`src/rtl/loader_pkg.sv`:
```
// loader_pkg: shared constants and state encoding for the boot-time memory loader.
// The checksum state is only reachable when LOADER_CHECKSUM_EN is defined.
package loader_pkg;

  localparam int WORD_SIZE_DEFAULT = 20;
  localparam int MEM_SIZE_DEFAULT  = 4096;
  localparam int BYTES_PER_WORD    = 3;
  localparam int INDEX_W           = 16;

  typedef enum logic [3:0] {
    ST_LEN_HI,
    ST_LEN_LO,
    ST_B0,
    ST_B1,
    ST_B2,
    ST_WRITE,
    ST_CHECK,
    ST_DONE,
    ST_ERROR
  } state_t;

  // States in which the loader is willing to take a byte from the receiver.
  function automatic logic accepts_byte(input state_t s);
    return (s == ST_LEN_HI) || (s == ST_LEN_LO) || (s == ST_B0) ||
           (s == ST_B1) || (s == ST_B2) || (s == ST_CHECK);
  endfunction

endpackage

```
`src/rtl/word_assembler.sv`:
```
// word_assembler: collects the three bytes of a memory word, most significant first.
// Only the low 12 bits of history are kept: after B0 and B1 that is {B0[3:0], B1},
// so the discarded B0 high nibble simply falls off the top of the register.
// word presents the finished word assuming byte_in is the final byte (B2), which lets
// the loader register the write data on the same edge that accepts B2.
module word_assembler
  import loader_pkg::*;
(
  input  logic        clk,
  input  logic        reset,
  input  logic        clear,
  input  logic        byte_valid,
  input  logic [7:0]  byte_in,
  output logic [19:0] word,
  output logic [1:0]  count
);

  logic [11:0] shift_reg;
  logic [1:0]  count_reg;

  // Shift accepted bytes in and track how many of the current word have arrived.
  always_ff @(posedge clk) begin
    if (reset || clear) begin
      shift_reg <= '0;
      count_reg <= '0;
    end else if (byte_valid) begin
      shift_reg <= {shift_reg[3:0], byte_in};
      count_reg <= count_reg + 2'd1;
    end
  end

  assign word  = {shift_reg, byte_in};
  assign count = count_reg;

endmodule

```
`src/rtl/memory_loader.sv`:
```
// memory_loader: boot loader that turns a framed byte stream into sequential memory
// writes from address 0, holding the processor in reset until the image is complete.
// Frame: LEN_HI, LEN_LO, then N words of 3 bytes, then an optional checksum byte.
// Optional feature macro: LOADER_CHECKSUM_EN (adds the trailing checksum byte check).
module memory_loader
  import loader_pkg::*;
#(
  parameter int WORD_SIZE = WORD_SIZE_DEFAULT,
  parameter int MEM_SIZE  = MEM_SIZE_DEFAULT
) (
  input  logic                 clk,
  input  logic                 reset,
  input  logic [7:0]           rx_data_i,
  input  logic                 rx_valid_i,
  output logic                 rx_ready_o,
  output logic [WORD_SIZE-1:0] addr_o,
  output logic [WORD_SIZE-1:0] value_o,
  output logic                 write_o,
  output logic                 cpu_reset_o,
  output logic                 done_o,
  output logic                 error_o
);

  state_t               state_reg;
  logic [7:0]           len_hi_reg;
  logic [INDEX_W-1:0]   len_reg;
  logic [INDEX_W-1:0]   index_reg;
  logic [INDEX_W-1:0]   index_next;
  logic [WORD_SIZE-1:0] addr_reg;
  logic [WORD_SIZE-1:0] value_reg;
  logic                 write_reg;
  logic                 cpu_reset_reg;
  logic                 done_reg;
  logic                 error_reg;

  logic                 accept;
  logic                 word_byte;
  logic [INDEX_W-1:0]   length_word;
  logic                 length_bad;
  logic [19:0]          asm_word;
  logic [1:0]           asm_count;

`ifdef LOADER_CHECKSUM_EN
  logic [7:0]           csum_reg;
  logic [7:0]           csum_total;
  assign csum_total = csum_reg + rx_data_i;
`endif

  // Ready depends on state only, so rx_valid_i never feeds back into rx_ready_o.
  assign rx_ready_o  = accepts_byte(state_reg);
  assign accept      = rx_valid_i && rx_ready_o;
  assign word_byte   = accept && ((state_reg == ST_B0) || (state_reg == ST_B1) ||
                                  (state_reg == ST_B2));
  assign length_word = {len_hi_reg, rx_data_i};
  assign length_bad  = (length_word == '0) || (32'(length_word) > 32'(MEM_SIZE));
  assign index_next  = index_reg + 16'd1;

  word_assembler u_word_assembler (
    .clk        (clk),
    .reset      (reset),
    .clear      (state_reg == ST_WRITE),
    .byte_valid (word_byte),
    .byte_in    (rx_data_i),
    .word       (asm_word),
    .count      (asm_count)
  );

  // Frame FSM with word index, checksum and all registered outputs.
  always_ff @(posedge clk) begin
    if (reset) begin
      state_reg     <= ST_LEN_HI;
      len_hi_reg    <= '0;
      len_reg       <= '0;
      index_reg     <= '0;
      addr_reg      <= '0;
      value_reg     <= '0;
      write_reg     <= 1'b0;
      cpu_reset_reg <= 1'b1;
      done_reg      <= 1'b0;
      error_reg     <= 1'b0;
`ifdef LOADER_CHECKSUM_EN
      csum_reg      <= '0;
`endif
    end else begin
      write_reg <= 1'b0;
      case (state_reg)
        ST_LEN_HI: begin
          if (accept) begin
            len_hi_reg <= rx_data_i;
            state_reg  <= ST_LEN_LO;
          end
        end
        ST_LEN_LO: begin
          if (accept) begin
            if (length_bad) begin
              state_reg <= ST_ERROR;
              error_reg <= 1'b1;
            end else begin
              len_reg   <= length_word;
              state_reg <= ST_B0;
            end
          end
        end
        ST_B0, ST_B1, ST_B2: begin
          if (accept) begin
`ifdef LOADER_CHECKSUM_EN
            csum_reg <= csum_total;
`endif
            if (asm_count == 2'(BYTES_PER_WORD - 1)) begin
              // Final byte of the word: present the write during the WRITE cycle.
              state_reg <= ST_WRITE;
              write_reg <= 1'b1;
              addr_reg  <= WORD_SIZE'(index_reg);
              value_reg <= WORD_SIZE'(asm_word);
            end else if (state_reg == ST_B0) begin
              state_reg <= ST_B1;
            end else begin
              state_reg <= ST_B2;
            end
          end
        end
        ST_WRITE: begin
          index_reg <= index_next;
          if (index_next == len_reg) begin
`ifdef LOADER_CHECKSUM_EN
            state_reg     <= ST_CHECK;
`else
            state_reg     <= ST_DONE;
            done_reg      <= 1'b1;
            cpu_reset_reg <= 1'b0;
`endif
          end else begin
            state_reg <= ST_B0;
          end
        end
`ifdef LOADER_CHECKSUM_EN
        ST_CHECK: begin
          if (accept) begin
            if (csum_total == 8'd0) begin
              state_reg     <= ST_DONE;
              done_reg      <= 1'b1;
              cpu_reset_reg <= 1'b0;
            end else begin
              state_reg <= ST_ERROR;
              error_reg <= 1'b1;
            end
          end
        end
`endif
        default: begin
          // DONE and ERROR hold until reset.
        end
      endcase
    end
  end

  assign addr_o      = addr_reg;
  assign value_o     = value_reg;
  assign write_o     = write_reg;
  assign cpu_reset_o = cpu_reset_reg;
  assign done_o      = done_reg;
  assign error_o     = error_reg;

endmodule
```
`config.mk`:
```
export PLATFORM = ihp-sg13g2
export DESIGN_NAME = memory_loader
export DESIGN_NICKNAME = d
export VERILOG_FILES = /design/src/rtl/loader_pkg.sv /design/src/rtl/word_assembler.sv /design/src/rtl/memory_loader.sv
export SDC_FILE = /design/constraint.sdc
export NUM_CORES = 1
export LEC_CHECK = 0
export BUFFER_PORTS_ARGS = -buffer_cell sg13g2_buf_4
export CAP_MARGIN = 20
export CORE_MARGIN = 22
export CORE_UTILIZATION = 45
export CTS_BUF_LIST = sg13g2_buf_16
export CTS_CLUSTER_SIZE = 6
export DETAILED_ROUTE_END_ITERATION = 16
export PLACE_DENSITY = 0.71
export SETUP_SLACK_MARGIN = 0.05
export SLEW_MARGIN = 20
export SYNTH_ARGS = -nofsm -noshare
export SYNTH_HDL_FRONTEND = slang
export SYNTH_HIERARCHICAL = 1
export SYNTH_SLANG_ARGS = --single-unit
```
`constraint.sdc`:
```
create_clock -name clk -period 1.8 [get_ports clk]
set_clock_uncertainty 0.15 [all_clocks]
set_input_delay 0.18 -clock clk [delete_from_list [all_inputs] [get_ports clk]]
set_output_delay 0.18 -clock clk [all_outputs]
set_load 0.01 [all_outputs]
```
==> impl_metrics.json, run 1 <==
{
  "synth_top_cell_by_area": "dfrbpq_1",
  "min_period_ns": 1.63,
  "route.metal4.wl_um": 459,
  "grt_max_degree": 17,
  "max_freq_ghz": 0.612,
  "slowest_stage": "dfrbpq_1",
  "netlist_area_um2": 9430,
  "cts-root-buf": "buf_16",
  "dpl.cell_count": 693,
  "max_stage_delay_ns": 0.26,
  "critPathLaunchType": "flip-flop",
  "htreeDepth": 4,
  "drt-initial-drc-count": 236,
  "fin_crit_sh": 0.907,
  "r2r-end": "state_reg[0]",
  "leakagePower_uw": 0.651,
  "routed_wl_mm": 16.5,
  "wl_metal3_mm": 7.29,
  "crit_fanout": 7,
  "grt_pass1_wl_mm": 26.3,
  "drv_fanout": 1,
  "critPathCaptureType": "flip-flop",
  "n_fill_cell": 1139,
  "numCtsBuffers": 17,
  "power_switching_uw": 819,
  "setup_viol": 0,
  "combPwrFrac": 0.041,
  "drc": 0,
  "rr_startpoint": "index_reg[1]",
  "clock_latency_ns": 0.22,
  "synth_area_per_cell_um2": 17.0,
  "p_per_area_nw_per_um2": 466,
  "rows": 38,
  "taps": 0,
  "p_total_uw": 5290,
  "grt_pass1_vias": 3988,
  "cp-endpoint": "state_reg[0]",
  "drt-metal2-wl_mm": 8.75,
  "vias": 3895,
  "violations": "max-fanout violations",
  "synth_most_common_cell": "nand2_1",
  "die_y_um": 189,
  "die_w_um": 189,
  "core-area_um2": 20800,
  "status": "finished, violations left",
  "initial_core_util": 0.454,
  "ios": 56,
  "r2r_setup_slack_ns": 0.17,
  "firstDrtPassIters": 4,
  "avgRoutedWirePerCell_um": 22.7,
  "yosys_warnings": 4,
  "grt.total_usage": 0.0644,
  "io_buffer_count": 51,
  "hp-class": "in -> reg",
  "instances_no_fill": 726,
  "clkSinkCount": 98,
  "rsz0062_at_grt": "false",
  "p_sw_frac": 0.155,
  "antenna_cells": 0,
  "dpl.hpwl_mm": 12.8,
  "max_slew_margin": 0.887,
  "max-vdd-ir-drop_mv": 9.69,
  "final_max_slew_viol_count": 0,
  "dieArea_um2": 35600,
  "syn_inst": 556,
  "yosysUniqueCellTypes": 37,
  "antenna_found_initial": 0,
  "tightest_slew_ns": 0.284,
  "tns_ns": 0,
  "fin_nets": 725,
  "clockBufferDepth": 2,
  "gr-total-overflow": 0,
  "synth_ff_type": "dfrbpq_1",
  "drtAntennaViolNets": 0,
  "syn_to_final_growth_pct": 20.3,
  "critical_path_class": "reg -> reg",
  "largest_register_ffs": 20,
  "drive_gt1_frac": 0.123,
  "p_clk_frac": 0.389,
  "cap_violations": 0,
  "ys_seq_area_frac": 0.509,
  "pwr-share-seq": 0.571,
  "routabilityCongestion": 0.498,
  "ys_top_cells_by_area": "dfrbpq_1 (51%), nand2_1 (8.4%), a21oi_1 (5.5%), mux2_1 (3.5%), xnor2_1 (3.4%)",
  "crit_chain": "nand3_1 -> buf_1 -> nor4_1 -> xnor2_1 -> nand2_1 -> or4_1 -> o21ai_1",
  "cts_tree": "done",
  "synth_commonest_cells": "nand2_1 (109), dfrbpq_1 (98), a21oi_1 (57), nor2_1 (36), nand2b_1 (27)",
  "timing.final.hold_violations": 0,
  "multi_input_area_um2": 3780,
  "synth-seq-cells": 98,
  "arrival_ns": 1.57,
  "intPower_uw": 4470,
  "holdWs_ns": 0.0173,
  "viasPerCell": 5.37,
  "reg2reg_depth": 7,
  "synth.top_cell.area_share": 0.509,
  "crit_required_ns": 1.73,
  "regArea_um2": 4800,
  "crit_path_start": "index_reg[1]",
  "clkSlewWorstSetupHoldPaths_ns": 0.03
}
power by group through the flow:
stage	Combinational, uW	Sequential, uW	Clock, uW
final	215	3020	2060
after global routing	239	3020	2180
after CTS	210	3020	2100
after detailed placement	206	3040	0
after global placement	200	3040	0
after floorplan	175	3030	0
stage by stage:
stage          setup slack (ns)   util  instance area [um^2]
5_1_grt                  0.0752  0.547                 11300
2_1_floorplan             0.202      -                 10100
4_1_cts                   0.148  0.546                 11300
3_3_place_gp              0.209  0.504                 10500
6_report                  0.167  0.547                 11300
3_5_place_dp              0.190  0.504                 10500
worst max-delay path: cells and delay by family (launching register included):
family / cells / cell delay [ns]
AND/OR/NAND/NOR: 4 / 0.69
flip-flops: 1 / 0.26
buffers and inverters: 1 / 0.16
XOR/XNOR: 1 / 0.14
AO/OA/AOI/OAI: 1 / 0.10
per-layer routing:
metal,track usage,part of all wire
Metal5,0,0
Metal4,0.00188,0.028
Metal3,0.103,0.44
Metal2,0.160,0.53
cells in the final DEF (no fill, tap or decap), drive strengths merged, types with 12 or more instances in the layout:
cell type / netlist / routed
buf: 58 / 113
mux2: 18 / 18
xnor2: 22 / 22
tiehi: 2 / 98
nand2: 109 / 109
inv: 11 / 25
nand2b: 28 / 28
and2: 24 / 24
nor2: 38 / 38
xor2: 14 / 14
dfrbpq: 98 / 98
a21oi: 65 / 65
o21ai: 12 / 12
worst min path at each step:
stage / startpoint / endpoint / slack [ns] / cells past startpoint
2_1_floorplan: len_reg[15] / len_reg[15] / 0.11 / 1
5_1_grt: rx_data_i[6] / u_word_assembler/shift_reg[6] / 0.003 / 3
6_report: rx_data_i[1] / value_o[1] / 0.02 / 3
3_3_place_gp: len_reg[15] / len_reg[15] / 0.12 / 1
3_5_place_dp: len_reg[15] / len_reg[15] / 0.13 / 1
4_1_cts: rx_data_i[0] / u_word_assembler/shift_reg[0] / 0.0002 / 3
logic make-up after synthesis:
logic type,Yosys count,synth area share
multiplexers,18,0.0346
XOR/XNOR,36,0.0554
other,3,0.00231
flip-flops,98,0.509
buffers and inverters,69,0.0893
AND/OR/NAND/NOR,248,0.222
AO/OA/AOI/OAI,84,0.0877
cell type report:
| cell class | instances | share of cell area |
|---|---|---|
| Tie cell | 102 | 0.0652 |
| Sequential cell | 98 | 0.423 |
| Multi-Input combinational cell | 386 | 0.333 |
| Timing Repair Buffer | 98 | 0.0990 |
| Clock buffer | 17 | 0.0679 |
| Inverter | 11 | 0.00528 |
| Clock inverter | 14 | 0.00671 |
repair_timing:
| item | 4_1_cts | 5_1_grt |
|---|---|---|
| hold buffers | 2 | 0 |
| setup buffers | 0 | 0 |
| endpoints found under the hold margin | 2 | 0 |
| resized for setup | 0 | 1 |
| setup endpoints to repair | 0 | 1 |
Note: power is estimated with default switching activity, not from simulation.
==> run 2: changes to the inputs <==
- ABC_AREA: not set -> 1
- PLACE_DENSITY: 0.71 -> 0.72
==> run 2 against run 1 <==
Against the previous run:
- the flow finishes with violations (max-fanout violations, negative setup slack)
- routed wire length fell by 4.8%
- largest power group unchanged
- combinational power grew to 4.5 times the previous value
- register-to-register slack got worse by 0.23 ns
- largest cell class unchanged
==> impl_metrics.json, run 2 <==
{
  "netlist_area_um2": 8700,
  "syn_to_final_growth_pct": 32.7,
  "vias": 4211,
  "viasPerCell": 5.21,
  "crit_top_cell": "nand3_1",
  "synth-seq-cells": 98,
  "clkSlewWorstSetupHoldPaths_ns": 0.03,
  "avgRoutedWirePerCell_um": 19.4,
  "synth_area_per_cell_um2": 15.3,
  "max-vdd-ir-drop_mv": 10.6,
  "reg2reg_depth": 14,
  "rr_startpoint": "index_reg[1]",
  "fin_crit_sh": 1.04,
  "grt.total_usage": 0.0660,
  "dpl.hpwl_mm": 12.5,
  "crit_chain": "nand3_1 -> nor3_2 -> nand4_1 -> nor3_2 -> nand3_1 -> buf_1 -> nand2_1 -> nand3_1 -> nand2_1 -> nand3_1 -> nor2b_2 -> nand3_1 -> buf_4 -> a21oi_2",
  "grt_max_degree": 17,
  "routabilityCongestion": 0.498,
  "grt_pass1_vias": 4243,
  "power_switching_uw": 1370,
  "max_stage_delay_ns": 0.18,
  "rows": 36,
  "ys_top_cells_by_area": "dfrbpq_1 (55%), a21oi_1 (8.5%), o21ai_1 (8.2%), nand2_1 (7.6%), inv_1 (5.2%)",
  "drt-initial-drc-count": 184,
  "holdWs_ns": 0.0117,
  "critPathCaptureType": "flip-flop",
  "firstDrtPassIters": 4,
  "drt-metal2-wl_mm": 9.00,
  "numCtsBuffers": 17,
  "min_period_ns": 1.86,
  "syn_inst": 570,
  "core-area_um2": 18900,
  "grt_pass1_wl_mm": 25.6,
  "regArea_um2": 4800,
  "cts_tree": "done",
  "p_sw_frac": 0.213,
  "drive_gt1_frac": 0.140,
  "cts-root-buf": "buf_16",
  "wl_metal3_mm": 6.22,
  "initial_core_util": 0.461,
  "setup_viol": 4,
  "hp-class": "in -> reg",
  "largest_register_ffs": 20,
  "cap_violations": 0,
  "synth_commonest_cells": "dfrbpq_1 (98), nand2_1 (91), inv_1 (83), a21oi_1 (82), o21ai_1 (79)",
  "crit_fanout": 4,
  "multi_input_area_um2": 3150,
  "die_y_um": 183,
  "synth_top_cell_by_area": "dfrbpq_1",
  "max_freq_ghz": 0.537,
  "io_buffer_count": 51,
  "max_slew_margin": 0.832,
  "clockBufferDepth": 2,
  "antenna_cells": 0,
  "taps": 0,
  "clock_latency_ns": 0.21,
  "die_w_um": 183,
  "status": "finished, violations left",
  "final_cell_area_um2": 11500,
  "worstHoldStart": "rx_data_i[4]",
  "n_fill_cell": 980,
  "synth.top_cell.area_share": 0.552,
  "gr-total-overflow": 0,
  "combPwrFrac": 0.150,
  "drc": 0,
  "routed_wl_mm": 15.7,
  "critical_path_class": "reg -> reg",
  "synth_ff_type": "dfrbpq_1",
  "drv_fanout": 1,
  "clkSinkCount": 98,
  "ios": 56,
  "rsz0062_at_grt": "true",
  "place_area_um2": 10500,
  "yosysUniqueCellTypes": 26,
  "crit_required_ns": 1.74,
  "p_clk_frac": 0.319,
  "arrival_ns": 1.80,
  "final_common_cell": "tiehi",
  "r2r-end": "state_reg[2]",
  "slowest_stage": "dfrbpq_2",
  "final_cell_mix": "tiehi (98), inv_1 (97), dfrbpq_1 (96)",
  "timing.final.hold_violations": 0,
  "yosys_warnings": 4,
  "r2r_setup_slack_ns": -0.06,
  "antenna_found_initial": 0,
  "htreeDepth": 4,
  "ys_seq_area_frac": 0.552,
  "tns_ns": -0.236,
  "final_max_slew_viol_count": 0,
  "finalWorstSetupSlack_ns": -0.0632,
  "hold_depth": 3,
  "critPathLaunchType": "flip-flop",
  "intPower_uw": 5050,
  "synth_most_common_cell": "dfrbpq_1",
  "drtAntennaViolNets": 0,
  "p_per_area_nw_per_um2": 556,
  "min_to": "len_hi_reg[4]",
  "pwr-share-seq": 0.530,
  "leakagePower_uw": 0.530,
  "route.metal4.wl_um": 462,
  "dieArea_um2": 33500,
  "tightest_slew_ns": 0.422,
  "fin_nets": 808,
  "violations": "max-fanout violations, negative setup slack"
}
run 2: cell types whose count changed in the layout (fill, tap and decap cells not counted), sizes merged, moves of 16 or more:
cell	before	now
buf	113	159
o21ai	12	79
inv	25	99
nand2	109	91
nand3	6	22
mux2	18	0
and2	24	2
a21oi	65	92
nand2b	28	5
nor2	38	19
run 2: through the flow:
stage / std cells / util / setup slack (ns) / total power (uW)
final: 809 / 0.611 / -0.0632 / 6420
after global routing: 809 / 0.611 / -0.283 / 6660
after CTS: 807 / 0.610 / -0.123 / 6430
after detailed placement: 766 / 0.556 / -0.159 / 4340
after global placement: 766 / 0.556 / -0.0699 / 4270
after floorplan: 669 / - / -0.0611 / 4040
run 2: logic make-up after synthesis:
| kind of cell | share of synthesized area |
|---|---|
| DFF | 0.552 |
| xor gates and xnor gates | 0.0167 |
| buffers and inverters | 0.0899 |
| and+or+nand+nor | 0.155 |
| other | 0.00250 |
| AOI/OAI and AO/OA | 0.185 |
run 2: cell type report:
class,instances,share of cell area
timing repair buffer,147,0.133
tie,102,0.0641
multi-input combinational,346,0.273
clock buffer,17,0.0668
clock inverter,14,0.00660
sequential,98,0.416
inverter,85,0.0404
run 2: per-layer routing:
layer | up-vias | GRT usage | part of all wire
Metal1 | 2286 | - | -
Metal2 | 1822 | 0.177 | 0.57
Metal3 | 99 | 0.0960 | 0.40
Metal5 | - | 0 | 0.0012
Metal4 | 4 | 0.000675 | 0.029
run 2: timing repair:
action / CTS / global route
endpoints found under the setup margin: 4 / 67
setup buffers: 5 / 2
resized for setup: 10 / 6
hold buffers: 5 / 0
gates cloned: 0 / 0
hold endpoints to repair: 10 / 0
pin swaps: 11 / 9
run 2: worst max-delay path by stage:
stage                             from            to  slack, ns  cells after the start
after floorplan           index_reg[1]   cpu_reset_o      -0.06                     11
after global placement    index_reg[1]   cpu_reset_o      -0.07                     20
after detailed placement  index_reg[2]  state_reg[2]      -0.16                     14
after CTS                 index_reg[0]  state_reg[2]      -0.12                     13
after global routing      index_reg[1]  state_reg[2]      -0.28                     13
final                     index_reg[1]  state_reg[2]      -0.06                     14
run 2: power by group through the flow:
stage | Sequential [uW] | Clock (uW) | Combinational (uW)
after floorplan | 3420 | 0 | 627
after global placement | 3420 | 0 | 854
after detailed placement | 3430 | 0 | 908
after CTS | 3410 | 2090 | 937
after global routing | 3420 | 2160 | 1080
final | 3400 | 2050 | 966
run 2: worst max-delay path, delay by kind of cell (launching register included):
family	cells	cell delay (ns)
flops	1	0.18
simple gates	11	1.12
buf+inv	2	0.22
compound gates	1	0.07
==> run 3: changes to the inputs <==
- GPL_TIMING_DRIVEN: not set -> 0
- PLACE_DENSITY: 0.72 -> 0.74
- RECOVER_POWER: not set -> 25
- clock period: 1.8 -> 1.6 ns (I/O delays scaled with it)
==> run 3 against run 2 <==
Against the previous run:
- the flow still finishes with violations (max-fanout violations, negative setup slack)
- global-route usage up 1.2 points
- non-clock buffer count is 39 higher
- die area unchanged
- via count rose by 10%
- first-iteration DRC count grew 58%
- worst setup slack got worse by 0.42 ns
- sequential share of layout area down 3.4 points
- critical path type unchanged
- register-to-register slack got worse by 0.42 ns
==> impl_metrics.json, run 3 (synthesis gave the netlist of run 2 again) <==
{
  "status": "finished, violations left",
  "violations": "max-fanout violations, negative setup slack",
  "max_slew_margin": 0.904,
  "io_buffer_count": 51,
  "dp_slack_ns": -0.735,
  "syn_to_final_growth_pct": 44.9,
  "p_per_area_nw_per_um2": 607,
  "routabilityCongestion": 0.499,
  "viasPerCell": 5.47,
  "avgRoutedWirePerCell_um": 23.6,
  "initial_core_util": 0.461,
  "cap_violations": 0,
  "clkSinkCount": 98,
  "firstDrtPassIters": 4,
  "n_fill_cell": 900,
  "numCtsBuffers": 17,
  "rsz0062_at_grt": "true",
  "dpl.cell_count": 745,
  "wl_metal3_mm": 7.76,
  "max_stage_delay_ns": 0.19,
  "clkSlewWorstSetupHoldPaths_ns": 0.03,
  "place_area_um2": 10300,
  "drive_gt1_frac": 0.189,
  "max_freq_ghz": 0.480,
  "fin_nets": 847,
  "clockBufferDepth": 2,
  "critPathTopFamily": "simple AND/OR/NAND/NOR gates",
  "tightest_slew_ns": 0.240,
  "final_common_cell": "tiehi",
  "clock_latency_ns": 0.22,
  "die_y_um": 183,
  "cts_tree": "done",
  "ios": 56,
  "cts-root-buf": "buf_16",
  "routed_wl_mm": 20.0,
  "holdWs_ns": 0.0288,
  "grt_max_degree": 17,
  "use_metal4": 0.00121,
  "final_cell_area_um2": 12600,
  "gr-usage-metal2": 0.207,
  "min_period_ns": 2.08,
  "antenna_cells": 0,
  "arrival_ns": 2.03,
  "die_w_um": 183,
  "drv_fanout": 1,
  "path_buf_inv": 2,
  "leakagePower_uw": 0.488,
  "hp-class": "in -> reg",
  "route.metal4.wl_mm": 1.11,
  "antenna_found_initial": 0,
  "crit_fanout": 4,
  "htreeDepth": 4,
  "crit_required_ns": 1.54,
  "regArea_um2": 4820,
  "final_cell_mix": "tiehi (98), inv_1 (92), buf_1 (91)",
  "grt.total_usage": 0.0776,
  "final_max_slew_viol_count": 0,
  "setup_viol": 17,
  "critPathCaptureType": "flip-flop",
  "crit_chain": "nand3_1 -> nor3_2 -> nand4_1 -> nor3_2 -> nand3_1 -> nor3_2 -> buf_2 -> nand2_2 -> nand2_2 -> nand3_1 -> nand2_1 -> nand3_1 -> buf_4 -> nand2_2 -> nand2_2",
  "grt.metal3_usage": 0.113,
  "grt_pass1_wl_mm": 29.5,
  "p_total_uw": 7660,
  "drt-metal2-wl_mm": 11.2,
  "instances_no_fill": 848,
  "multi_input_area_um2": 3310,
  "taps": 0,
  "drc": 0,
  "grt_pass1_vias": 4449,
  "drtAntennaViolNets": 0,
  "rows": 36,
  "critPathLaunchType": "flip-flop",
  "max-vdd-ir-drop_mv": 3.77,
  "dpl.hpwl_mm": 14.0,
  "finalWorstSetupSlack_ns": -0.484,
  "gr-total-overflow": 0,
  "critical_path_class": "reg -> reg",
  "slowest_stage": "nand4_1",
  "grt.busiest_layer": "Metal2",
  "drt-initial-drc-count": 290,
  "fin_crit_sh": 1.30,
  "vias": 4639,
  "timing.final.hold_violations": 0,
  "dieArea_um2": 33500,
  "core-area_um2": 18900,
  "largest_register_ffs": 20
}
==> run 3: changes by cell type in the layout (fill, tap and decap cells not counted), moves of 5 or more <==
cell	delta
buf_8	+18
a21oi_1	-9
buf_1	+12
buf_16	+8
a21oi_2	+9
inv_1	-5
nand2_1	-8
buf_4	-24
dlygate4sd2_1	+13
dlygate4sd3_1	+8
dfrbpq_1	-8
dfrbpq_2	+8
nand2_2	+8
==> run 3: power breakdown <==
part | internal, uW | switching, uW
sequential | 3720 | 160
combinational | 637 | 816
clock | 1560 | 769
==> run 3: metal layers <==
metal   up-vias  part of all wire
Metal5        -           0.00020
Metal4        3             0.055
Metal3      179              0.39
Metal2     2086              0.56
Metal1     2371                 -
==> run 3: path summary, 6_finish.rpt <==
kind | slack, ns | depth (start not counted) | to | from
hold reg to reg | 0.13 | 2 | addr_o[4] | addr_o[4]
setup reg to reg | -0.48 | 15 | cpu_reset_o | index_reg[1]
hold / removal | 0.03 | 3 | u_word_assembler/shift_reg[3] | rx_data_i[3]
setup / recovery | -0.48 | 15 | cpu_reset_o | index_reg[1]
==> run 3: final cells by class <==
cell class | count | area share
flip-flops and latches | 98 | 0.382
multi-input cells | 346 | 0.262
repair buffers | 148 | 0.150
clock buffers | 17 | 0.0611
tie cells | 102 | 0.0587
plain buffers | 38 | 0.0416
inverters | 85 | 0.0386
clock inverters | 14 | 0.00604
==> run 3: per-stage QoR <==
stage / setup TNS, ns / utilization
floorplan: -1.07 / -
global placement: -9.28 / 0.538
detailed placement: -24.86 / 0.548
CTS: -2.13 / 0.624
global route: -4.63 / 0.668
finish: -2.38 / 0.668
==> run 3: tightest hold or removal path, stage by stage <==
cell	delay, ns
buf_4	0.08
nand2_1	0.05
a21oi_2	0.07
==> run 3: what timing repair did <==
action,4_1_cts,5_1_grt
hold endpoints to repair,13,5
setup buffers,26,34
hold buffers,11,2
pin swaps,19,36
gates resized for setup,52,90
setup endpoints to repair,87,78
